===== config.mk =====
export PLATFORM = asap7
export DESIGN_NAME = vdf_sq_ctrl
export DESIGN_NICKNAME = d
export VERILOG_FILES = /design/src/rtl/redun_mont_pkg.sv /design/src/rtl/vdf_sq_ctrl.sv
export SDC_FILE = /design/constraint.sdc
export NUM_CORES = 1
export LEC_CHECK = 0
export BUFFER_PORTS_ARGS = -buffer_cell BUFx2_ASAP7_75t_R
export CAP_MARGIN = 40
export CORE_UTILIZATION = 50
export CORNER = TC
export DETAILED_ROUTE_END_ITERATION = 16
export GPL_TIMING_DRIVEN = 0
export HOLD_SLACK_MARGIN = 12.0
export MAX_ROUTING_LAYER = M5
export PLACE_DENSITY = 0.76
export SETUP_SLACK_MARGIN = 50.0
export SLEW_MARGIN = 20
export SYNTH_ARGS = -nofsm -noshare
export SYNTH_HDL_FRONTEND = slang
export SYNTH_SLANG_ARGS = --single-unit
export TNS_END_PERCENT = 50

===== constraint.sdc =====
# times in ps, capacitances in fF
create_clock -name clk -period 846 [get_ports clk]
set_input_delay 169.2 -clock clk [delete_from_list [all_inputs] [get_ports clk]]
set_output_delay 169.2 -clock clk [all_outputs]
set_load 0.5 [all_outputs]

===== src/rtl/redun_mont_pkg.sv =====
// Shared types for the redundant-form Montgomery squarer and its sequencer.
// Digits carry one spare bit so partial carries can stay unresolved.
package redun_mont_pkg;

    localparam int NUM_DIG = 4;
    localparam int DIG_W   = 16;
    localparam int VAL_W   = NUM_DIG * DIG_W;

    typedef logic [NUM_DIG-1:0][DIG_W:0] redun0_t;

    typedef enum logic [2:0] {
        IDLE,
        RESET,
        LOAD,
        RUN,
        DONE
    } vdf_ctrl_state_t;

    function automatic redun0_t to_redun(input logic [VAL_W-1:0] v);
        redun0_t r;
        for (int i = 0; i < NUM_DIG; i++) begin
            r[i] = {1'b0, v[i*DIG_W +: DIG_W]};
        end
        return r;
    endfunction

    // Carries are resolved modulo 2**VAL_W.
    function automatic logic [VAL_W-1:0] from_redun(input redun0_t r);
        logic [VAL_W-1:0] acc;
        acc = '0;
        for (int i = 0; i < NUM_DIG; i++) begin
            acc = acc + (VAL_W'(r[i]) << (i * DIG_W));
        end
        return acc;
    endfunction

endpackage


===== src/rtl/vdf_sq_ctrl.sv =====
// Job sequencer for the redundant Montgomery squarer: seed, count T
// squarings, emit checkpoints, hand back the T-th result.
module vdf_sq_ctrl
    import redun_mont_pkg::*;
#(
    parameter int CNT_W    = 64,
    parameter int RST_HOLD = 16,
    parameter int CHK_LOG2 = 8
) (
    input  logic             clk,
    input  logic             rst,
    input  logic             i_start_val,
    output logic             o_start_rdy,
    input  redun0_t          i_start_sq,
    input  logic [CNT_W-1:0] i_start_t,
    input  logic             i_abort,
    output redun0_t          o_res,
    output logic             o_res_val,
    input  logic             i_res_rdy,
    output redun0_t          o_chk,
    output logic             o_chk_val,
    output logic             o_busy,
    output logic [CNT_W-1:0] o_iter,
    output logic             o_mont_rst,
    output redun0_t          o_mont_sq,
    output logic             o_mont_val,
    input  redun0_t          i_mont_mul,
    input  logic             i_mont_val
);

    localparam int HW = (RST_HOLD > 1) ? $clog2(RST_HOLD) : 1;
    localparam logic [HW-1:0] HOLD_INIT = HW'(RST_HOLD - 1);

    vdf_ctrl_state_t  state;
    logic [HW-1:0]    hold;
    redun0_t          seed;
    logic [CNT_W-1:0] t_cnt;
    logic [CNT_W-1:0] nxt;
    logic             chk_hit;
    logic             accept;

    assign nxt     = o_iter + CNT_W'(1);
    assign chk_hit = (nxt[CHK_LOG2-1:0] == '0);
    assign accept  = o_start_rdy & i_start_val & ~i_abort;

    always_ff @(posedge clk) begin
        if (rst) begin
            state       <= IDLE;
            hold        <= '0;
            seed        <= '0;
            t_cnt       <= '0;
            o_start_rdy <= 1'b0;
            o_res       <= '0;
            o_res_val   <= 1'b0;
            o_chk       <= '0;
            o_chk_val   <= 1'b0;
            o_busy      <= 1'b0;
            o_iter      <= '0;
            o_mont_rst  <= 1'b1;
            o_mont_sq   <= '0;
            o_mont_val  <= 1'b0;
        end else begin
            o_chk_val <= 1'b0;
            if (i_abort && state != IDLE) begin
                // Abort also drops a pending result or in-flight sample.
                state       <= IDLE;
                o_start_rdy <= 1'b1;
                o_res_val   <= 1'b0;
                o_busy      <= 1'b0;
                o_mont_rst  <= 1'b1;
                o_mont_sq   <= '0;
                o_mont_val  <= 1'b0;
            end else begin
                unique case (state)
                    IDLE: begin
                        if (accept) begin
                            seed        <= i_start_sq;
                            t_cnt       <= i_start_t;
                            o_iter      <= '0;
                            o_start_rdy <= 1'b0;
                            o_busy      <= 1'b1;
                            if (i_start_t == '0) begin
                                state     <= DONE;
                                o_res     <= i_start_sq;
                                o_res_val <= 1'b1;
                            end else begin
                                state <= RESET;
                                hold  <= HOLD_INIT;
                            end
                        end else begin
                            o_start_rdy <= 1'b1;
                        end
                    end
                    RESET: begin
                        if (hold == '0) begin
                            state      <= LOAD;
                            o_mont_rst <= 1'b0;
                            o_mont_val <= 1'b1;
                            o_mont_sq  <= seed;
                        end else begin
                            hold <= hold - HW'(1);
                        end
                    end
                    LOAD: begin
                        state      <= RUN;
                        o_mont_val <= 1'b0;
                        o_mont_sq  <= '0;
                    end
                    RUN: begin
                        if (i_mont_val) begin
                            o_iter <= nxt;
                            if (nxt == t_cnt) begin
                                state      <= DONE;
                                o_res      <= i_mont_mul;
                                o_res_val  <= 1'b1;
                                o_mont_rst <= 1'b1;
                            end else if (chk_hit) begin
                                o_chk     <= i_mont_mul;
                                o_chk_val <= 1'b1;
                            end
                        end
                    end
                    DONE: begin
                        if (i_res_rdy) begin
                            state       <= IDLE;
                            o_res_val   <= 1'b0;
                            o_busy      <= 1'b0;
                            o_start_rdy <= 1'b1;
                        end
                    end
                    default: begin
                        state <= IDLE;
                    end
                endcase
            end
        end
    end

endmodule

# == Word-level counts from Yosys, hierarchy flattened ==
# Cells that the tools add are included.
# Widths: inputs -> output; s select.
# word_totals
wordCells,113
latch_bits,0
mem_bits_rw,0
romBits,0
output_inout_bits,274
inputBits,206
register_bits,413
mem_count,0
# op_classes
n_addsub,2
n_bitwise,7
multipliers,0
div_mod_pow,0
muxes,38
magnitude_cmp,0
n_reduce_logical,26
eq_ne,14
n_shift,0
# op_table
op,n
$mux 68,5
$pmux 68 s2,2
$mux 64,2
$pmux 64 s2,1
$add 64x1->64 const B,1
$eq 64x64->1,1
$logic_not 64->1,1
$mux 3,6
$ne 2x2->1 const B,8
$pmux 3 s5,1
$reduce_and 5->1,3
$mux 1,12
$mux 4,3
$reduce_and 6->1,2
$reduce_bool 2->1,5
$reduce_bool 3->1,3
$logic_not 8->1,1
$pmux 1 s2,4
$pmux 4 s2,1
$reduce_and 4->1,2
$eq 3x2->1 const B,2
$reduce_and 3->1,2
$not 1->1,5
$reduce_or 5->1,1
other kinds (11),13

# == Depth between registers and ports, before layout ==
# Gate-level depths: netlist (run 1).
# logic_depth
depth_word,5
mapped_depth,16
mapped_depth_nobuf,10

# == Worst setup path after synthesis (run 1) ==
# OpenSTA, ideal clock, no wires.
# synth_timing
path_type,register -> register
from,register o_iter[23]
to,register o_chk[10] in the netlist's numbering
stages_incl_launch_ff,15
n_path_buf,4
period_less_slack_ps,607.2
setup_time_ps,20.1
slack_ps,238.8
t_arrival_ps,587.1
t_required_ps,825.9
cell_sequence,DFFHQNx1 > BUFx6f > OR4x1 > OR5x1 > NOR2x1 > AND5x1 > XNOR2x2 > AO222x2 > OR4x1 > OR5x1 > BUFx6f > NAND2x2 > BUFx2 > BUFx3 > OA211x2
# synth_between
elab_chain_len,4
# synth_rtl
item,line,source
from (decl),vdf_sq_ctrl.sv:23,"output logic [CNT_W-1:0] o_iter,"
from (signal assigned),vdf_sq_ctrl.sv:111,o_iter <= nxt;
$add 64x1->64,vdf_sq_ctrl.sv:42,assign nxt = o_iter + CNT_W'(1);
$eq 64x64->1,vdf_sq_ctrl.sv:112,if (nxt == t_cnt) begin
$not 1->1 (no source line),-,
$reduce_and 5->1 (no source line),-,
to (signal assigned),vdf_sq_ctrl.sv:118,o_chk <= i_mont_mul;
to (decl),vdf_sq_ctrl.sv:20,"output redun0_t o_chk,"
# Every way passes these cells.
# A chain may end at the register's enable or synchronous reset.

# == Worst setup path in the final report (run 1) ==
# layout_timing
from,register o_iter[0]
to,register o_chk[14] in the netlist's numbering
# layout_between
elab_chain_len,4
word_cells_on_any_way,5
classes_between,add/sub: 1; eq/ne: 1; bitwise: 1; reduce/logical: 2
# layout_rtl
item,line
$add 64x1->64 (*),vdf_sq_ctrl.sv:42
$eq 64x64->1,vdf_sq_ctrl.sv:112
$not 1->1 (no source line),-
$reduce_and 5->1 (no source line) (*),-
# Every way passes the cells marked *; elsewhere a longest branch is shown, timed or not.

==> impl_metrics.toml, run 1 <==
[global_routing]
gr-usage-all-layers_pct = 20.7
overflow = 0
grt_pass1_vias = 24400
grt_max_degree = 24
grt_first_pass_wirelength_microns = 14800

[sta]
hold_viol = 0
relSlewSlack_pct = 64.4
finalSetupViolCount = 0
layout_min_cycle_time_ps = 722
rsz0062_at_grt = "no"
final.setup_skew_ps = 13.0
fmax_mhz = 1390
slew_viol_final = 0
fin_crit_sh_pct = 85.3
fin_setup_tns_ps = 0
tightest_slew_ps = 114

[detailed_routing]
drt-initial-drc-count = 677
wire_per_inst_microns = 3.17
drt_pass1_iterations = 4
wl_m2_microns = 3470
wl_microns = 10500
m3WireLength_microns = 4870
wl_m4_microns = 1540
ant_nets = 0
via_count = 27500
route.detailed.drc = 0
via_per_inst = 8.32

[synthesis]
yosysTopAreaCell = "DFFHQNx1"
postSynthAreaPerCell_sq_um = 0.126
yosysWarnings = 1
syn-cell-area_sq_um = 323
netlist.area_leader.share_pct = 37.3
ys_seq_elements = 413
syn-num-nets = 2761
synth_seq_area_share_pct = 37.3
yosys-top-cells-area = "DFFHQNx1 37%, NAND2x1 7.8%, OA211x2 7.7%"
synth.distinct_cells = 41
netlist_instances = 2555

[cts]
root_buffer = "BUFx8"
cts_buffer_depth = 3
h-tree-depth = 1
cts_tree = "built"
cts_inserted_buffers = 24
ctsResizeCount = 0
cts.clk_slew.worst_paths_ps = 17
cts_setup_buffers = 0
hold_buffers = 0
cts_sinks = 413
clk_latency_ps = 101

[placed_design]
place_inst = 3266
portBuffers = 478
hpwl_microns = 8360
dpl_cell_area_sq_um = 365
gp_routability_congestion = 0.768

[pwr]
ir_drop_mv = 2.79
p_per_area_nw_per_um2 = 4190
p_leak_nw = 374

[setup_path]
required_ps = 926
setup.worst_path.class = "register to register"
r2r_slack_ps = 124
reg2reg_to = "o_chk[14]$_SDFFE_PP0P_"
r2r-start = "o_iter[0]$_SDFFE_PP0P_"
cp-end-kind = "register"
arrival_ps = 802
crit_fanout = 10
start_kind = "register"
rr_worst_depth = 15

[layout]
final_cells = 3308
area_delta_synth_final_pct = 16.1
diodes = 0
drive_above_1_share_pct = 40.0
final_cell_mix = "678 x BUFx2, 413 x DFFHQNx1, 318 x INVx1, 289 x NAND2x1, 212 x OA211x2"
final_common_cell = "BUFx2"
finalNetCount = 3265
n_fill_cell = 3303
post-route-cell-area_sq_um = 375

[floorplan]
design.core.area_sq_um = 637
boundaryPins = 480
start_util_pct = 50.7
die_w_microns = 27.4
die_h_microns = 27.4
dieArea_sq_um = 751
num_rows = 93

[job]
drv_cap = 0

[min_path]
whs_path_depth = 1
whs_endpoint = "o_res[33]$_SDFFE_PP0P_"
hp-class = "register to register"
hp-start = "o_res[33]$_SDFFE_PP0P_"

[status]
status = "complete, no violations"
-- routing by layer --
layer / vias to the layer above / share of wire (%) / global-route usage, %
M3: 2561 / 46 / 32.0
M4: 449 / 15 / 4.88
M6: 0 / 0 / -
M1: 9879 / - / -
M5: 0 / 5.7 / 5.52
M7: - / 0 / -
M2: 14600 / 33 / 35.4
-- per-stage QoR --
stage / power, W / worst slack, ps / hold WS [ps] / util, %
6_report: 0.00157 / 124 / 61.7 / 58.8
3_3_place_gp: 0.00114 / 147 / 61.2 / 57.2
3_5_place_dp: 0.00114 / 149 / 60.7 / 57.2
5_1_grt: 0.00160 / 116 / 63.4 / 58.8
2_1_floorplan: 0.00103 / 239 / 58.6 / -
4_1_cts: 0.00157 / 143 / 61.5 / 58.8
-- sequential cells by signal, summed over array words and instances, names as in the netlist --
name,count
o_start_rdy,1
o_chk,68
t_cnt,64
o_iter,64
hold,4
o_res_val,1
state,3
o_chk_val,1
o_mont_rst,1
o_res,68
o_mont_val,1
o_mont_sq,68
seed,68
o_busy,1
-- area by class of cell --
cell class / count / area [sq um] / area share, %
well taps: 233 / 6.79 / 1.81
inverters: 318 / 13.9 / 3.71
repair buffers: 478 / 34.8 / 9.30
plain buffers: 213 / 16.4 / 4.37
clock buffers: 35 / 9.08 / 2.42
clock inverters: 7 / 1.12 / 0.300
flip-flops and latches: 413 / 120 / 32.1
multi-input cells: 1611 / 172 / 46.0
-- synth_stat cells --
cell type,n
AND2x2,54
AND3x1,37
AND4x1,82
AND5x1,8
AO211x2,1
AO21x1,127
AO21x2,1
AO221x1,10
AO222x2,1
AO22x1,10
AO32x1,18
AOI211x1,6
AOI21x1,30
AOI221x1,69
AOI22x1,2
BUFx12f,2
BUFx2,197
BUFx3,9
BUFx4f,1
BUFx6f,4
DFFHQNx1,413
INVx1,318
NAND2x1,289
NAND2x2,2
NAND3x1,3
NOR2x1,116
NOR3x1,14
OA211x2,212
OA21x2,104
OA221x2,1
OA22x2,1
OA31x2,3
OAI21x1,27
OAI22x1,6
OR2x2,44
OR3x1,143
OR4x1,75
OR5x1,41
XNOR2x1,2
XNOR2x2,52
XOR2x2,20
-- power breakdown --
part           switching [W]  internal [W]  total [W]
Clock               0.000213      0.000229   0.000442
Combinational       0.000235      0.000188   0.000423
Sequential         0.0000397      0.000667   0.000707
-- cells by family (layout without fill, tap and decap cells) --
logic type	Yosys count	in the layout	share of synthesized area, %
AOI/OAI and AO/OA	629	629	23.5
xor gates and xnor gates	74	74	3.68
buffers and inverters	531	1051	9.38
DFF	413	413	37.3
and+or+nand+nor	908	908	26.2
-- how the worst max path moves through the flow --
stage          slack, ps                     from                     end
3_3_place_gp         147   o_iter[0]$_SDFFE_PP0P_  o_chk[53]$_SDFFE_PP0P_
4_1_cts              143   o_iter[0]$_SDFFE_PP0P_  o_chk[53]$_SDFFE_PP0P_
2_1_floorplan        239  o_iter[23]$_SDFFE_PP0P_  o_chk[10]$_SDFFE_PP0P_
6_report             124   o_iter[0]$_SDFFE_PP0P_  o_chk[14]$_SDFFE_PP0P_
5_1_grt              116   o_iter[0]$_SDFFE_PP0P_  o_chk[53]$_SDFFE_PP0P_
3_5_place_dp         149   o_iter[0]$_SDFFE_PP0P_  o_chk[54]$_SDFFE_PP0P_
-- worst max-delay path, stage by stage, from the launching register on --
cell	delay (ps)
DFFHQNx1	49
BUFx2	35
OR5x1	64
OR3x1	56
BUFx2	48
OR4x1	56
NOR3x1	33
XNOR2x2	44
OR4x1	41
OR3x1	31
OR5x1	56
BUFx6f	31
NAND2x2	30
BUFx2	45
BUFx3	35
OA211x2	31
Note: power is estimated with default switching activity, not from simulation.
==> run 2, diff against run 1 <==
- ABC_AREA: default -> 1
==> run 2 against run 1 <==
  * Critical path depth up 2
  * Combinational power up 52%
  * Clock skew down 2.9 ps
  * First-iteration DRC count down 30%
  * Cell area up 5.1%
  * Utilization down 0.55 points
  * Die area up 5.2%
  * Clock power up 3%
  * Sequential power up 3.4%
  * Largest power group unchanged
==> impl_metrics.toml, run 2 <==
[status]
status = "complete, no violations"

[sta]
rsz0062_at_grt = "no"
layout_min_cycle_time_ps = 634
finalWorstSetupSlack_ps = 212
fmax_mhz = 1580
tightest_slew_ps = 117
relSlewSlack_pct = 63.3
finalSetupViolCount = 0
slew_viol_final = 0
final.setup_skew_ps = 10.1
holdWs_ps = 54.4
fin_setup_tns_ps = 0
hold_viol = 0
fin_crit_sh_pct = 75.0

[synthesis]
synth_seq_area_share_pct = 35.3
synth.distinct_cells = 34
netlist_instances = 2897
yosysWarnings = 1
async_reset_ff_share_pct = 0
yosys-top-cells-area = "DFFHQNx1 35%, NOR2x1 11%, AND2x2 9.3%"
syn-cell-area_sq_um = 341
yosysTopAreaCell = "DFFHQNx1"
synth_top_cells_by_count = "438 x INVx1, 431 x NOR2x1, 413 x DFFHQNx1"
ys_seq_elements = 413
yosysMostFrequentCell = "INVx1"
synth_ff_type = "DFFHQNx1"
netlist.area_leader.share_pct = 35.3
postSynthAreaPerCell_sq_um = 0.118
syn-num-nets = 3103

[layout]
final_common_cell = "BUFx2"
final_cell_mix = "624 x BUFx2, 438 x INVx1, 431 x NOR2x1, 413 x DFFHQNx1, 361 x AND2x2"
drive_above_1_share_pct = 38.3
final_cells = 3660
area_delta_synth_final_pct = 15.5
diodes = 0
finalNetCount = 3608
utilization_pct = 58.3

[pwr]
p_leak_nw = 388
p_per_area_nw_per_um2 = 4650
comb_power_share_pct = 35.2
ir_drop_mv = 2.44
p_int_w = 0.00120
power_frac_clock_pct = 24.8
p_switching_w = 0.000631
swShare_pct = 34.5
seqPwrFrac_pct = 40.0

[min_path]
whs_endpoint = "seed[56]$_SDFFE_PP0P_"
hp-class = "register to register"
whs_path_depth = 1
hp-start = "seed[56]$_SDFFE_PP0P_"

[detailed_routing]
wire_per_inst_microns = 2.65
drt_pass1_iterations = 4
via_count = 26000
route.detailed.drc = 0
wl_microns = 9690
ant_nets = 0
via_per_inst = 7.11
drt-initial-drc-count = 476

[cts]
h-tree-depth = 1
clk_latency_ps = 96
root_buffer = "BUFx8"
cts_inserted_buffers = 24
cts_setup_buffers = 0
cts_tree = "built"
hold_buffers = 0
cts_buffer_depth = 3
ctsResizeCount = 0
cts.clk_slew.worst_paths_ps = 18
cts_sinks = 413

[setup_path]
rr_worst_depth = 17
r2r_slack_ps = 212
crit_fanout = 10
reg2reg_to = "o_res[4]$_SDFFE_PP0P_"
cp-end-kind = "register"
required_ps = 929
arrival_ps = 717
start_kind = "register"
r2r-start = "o_iter[0]$_SDFFE_PP0P_"
setup.worst_path.class = "register to register"

[floorplan]
dieArea_sq_um = 791
die_h_microns = 28.1
start_util_pct = 50.5
boundaryPins = 480
design.core.area_sq_um = 676
num_rows = 96
die_w_microns = 28.1

[job]
drv_cap = 0

[global_routing]
grt_pass1_vias = 23200
grt_first_pass_wirelength_microns = 13900
grt_max_degree = 25
overflow = 0
gr-usage-all-layers_pct = 18.5

[placed_design]
place_inst = 3617
hpwl_microns = 8160
gp_routability_congestion = 0.747
pre_cts_ws_ps = 215
portBuffers = 479
[run 2: worst max path at each step]
stage	from	to	slack, ps	depth (start not counted)
3_5_place_dp	o_iter[0]$_SDFFE_PP0P_	o_res[4]$_SDFFE_PP0P_	215	17
6_report	o_iter[0]$_SDFFE_PP0P_	o_res[4]$_SDFFE_PP0P_	212	17
2_1_floorplan	o_iter[0]$_SDFFE_PP0P_	o_res[3]$_SDFFE_PP0P_	326	18
3_3_place_gp	o_iter[0]$_SDFFE_PP0P_	o_res[3]$_SDFFE_PP0P_	222	17
5_1_grt	o_iter[0]$_SDFFE_PP0P_	o_res[3]$_SDFFE_PP0P_	191	17
4_1_cts	o_iter[0]$_SDFFE_PP0P_	o_res[4]$_SDFFE_PP0P_	217	17
[run 2: routing by layer]
layer	GRT usage (%)	routed length (microns)	up-vias
M2	30.3	3340	13900
M4	5.67	1260	339
M5	3.43	410	0
M1	-	-	10100
M7	-	0	-
M6	-	0	0
M3	30.0	4690	1691
[run 2: per-stage QoR]
step	instance area (sq um)	power (W)
after floorplan	341	0.00124
after global placement	383	0.00139
after detailed placement	383	0.00139
after CTS	394	0.00183
after global routing	394	0.00188
final	394	0.00183
[run 2: cells by family (layout without fill, tap and decap cells)]
group,Yosys count,in the layout,share of synthesized area (%)
AND/OR/NAND/NOR,1144,1144,30.6
AO/OA/AOI/OAI,700,700,22.8
buffers and inverters,590,1112,8.98
flip-flops,413,413,35.3
XOR/XNOR,50,50,2.35
[run 2: power by group through the flow]
stage / Clock, W / Sequential, W / Combinational (W)
after floorplan: 0 / 0.000749 / 0.000487
after detailed placement: 0 / 0.000753 / 0.000642
after global placement: 0 / 0.000752 / 0.000638
after global routing: 0.000470 / 0.000733 / 0.000673
final: 0.000454 / 0.000731 / 0.000645
after CTS: 0.000453 / 0.000732 / 0.000644
[run 2: final cells by class]
cell class | count | area [sq um]
Timing Repair Buffer | 479 | 34.9
Clock inverter | 10 | 1.59
Clock buffer | 33 | 9.19
Buffer | 150 | 11.3
Sequential cell | 413 | 120
Multi-Input combinational cell | 1894 | 190
Fill cell | 3770 | 282
Inverter | 440 | 19.3
Tap cell | 241 | 7.03
[run 2: critical path, stage by stage (launching register included)]
cell and delay (ps):
DFFHQNx1 81, NOR2x2 35, NAND2x2 41, NOR2x1 36, NAND2x1 41, NOR2x1 51, AND2x2 41, NOR3x1 15
NOR2x1 19, NAND2x1 19, NOR2x1 15, NAND2x1 20, NOR2x2 18, NAND3x2 26, AOI21x1 46, BUFx2 57
AND2x2 32, NOR2x1 11
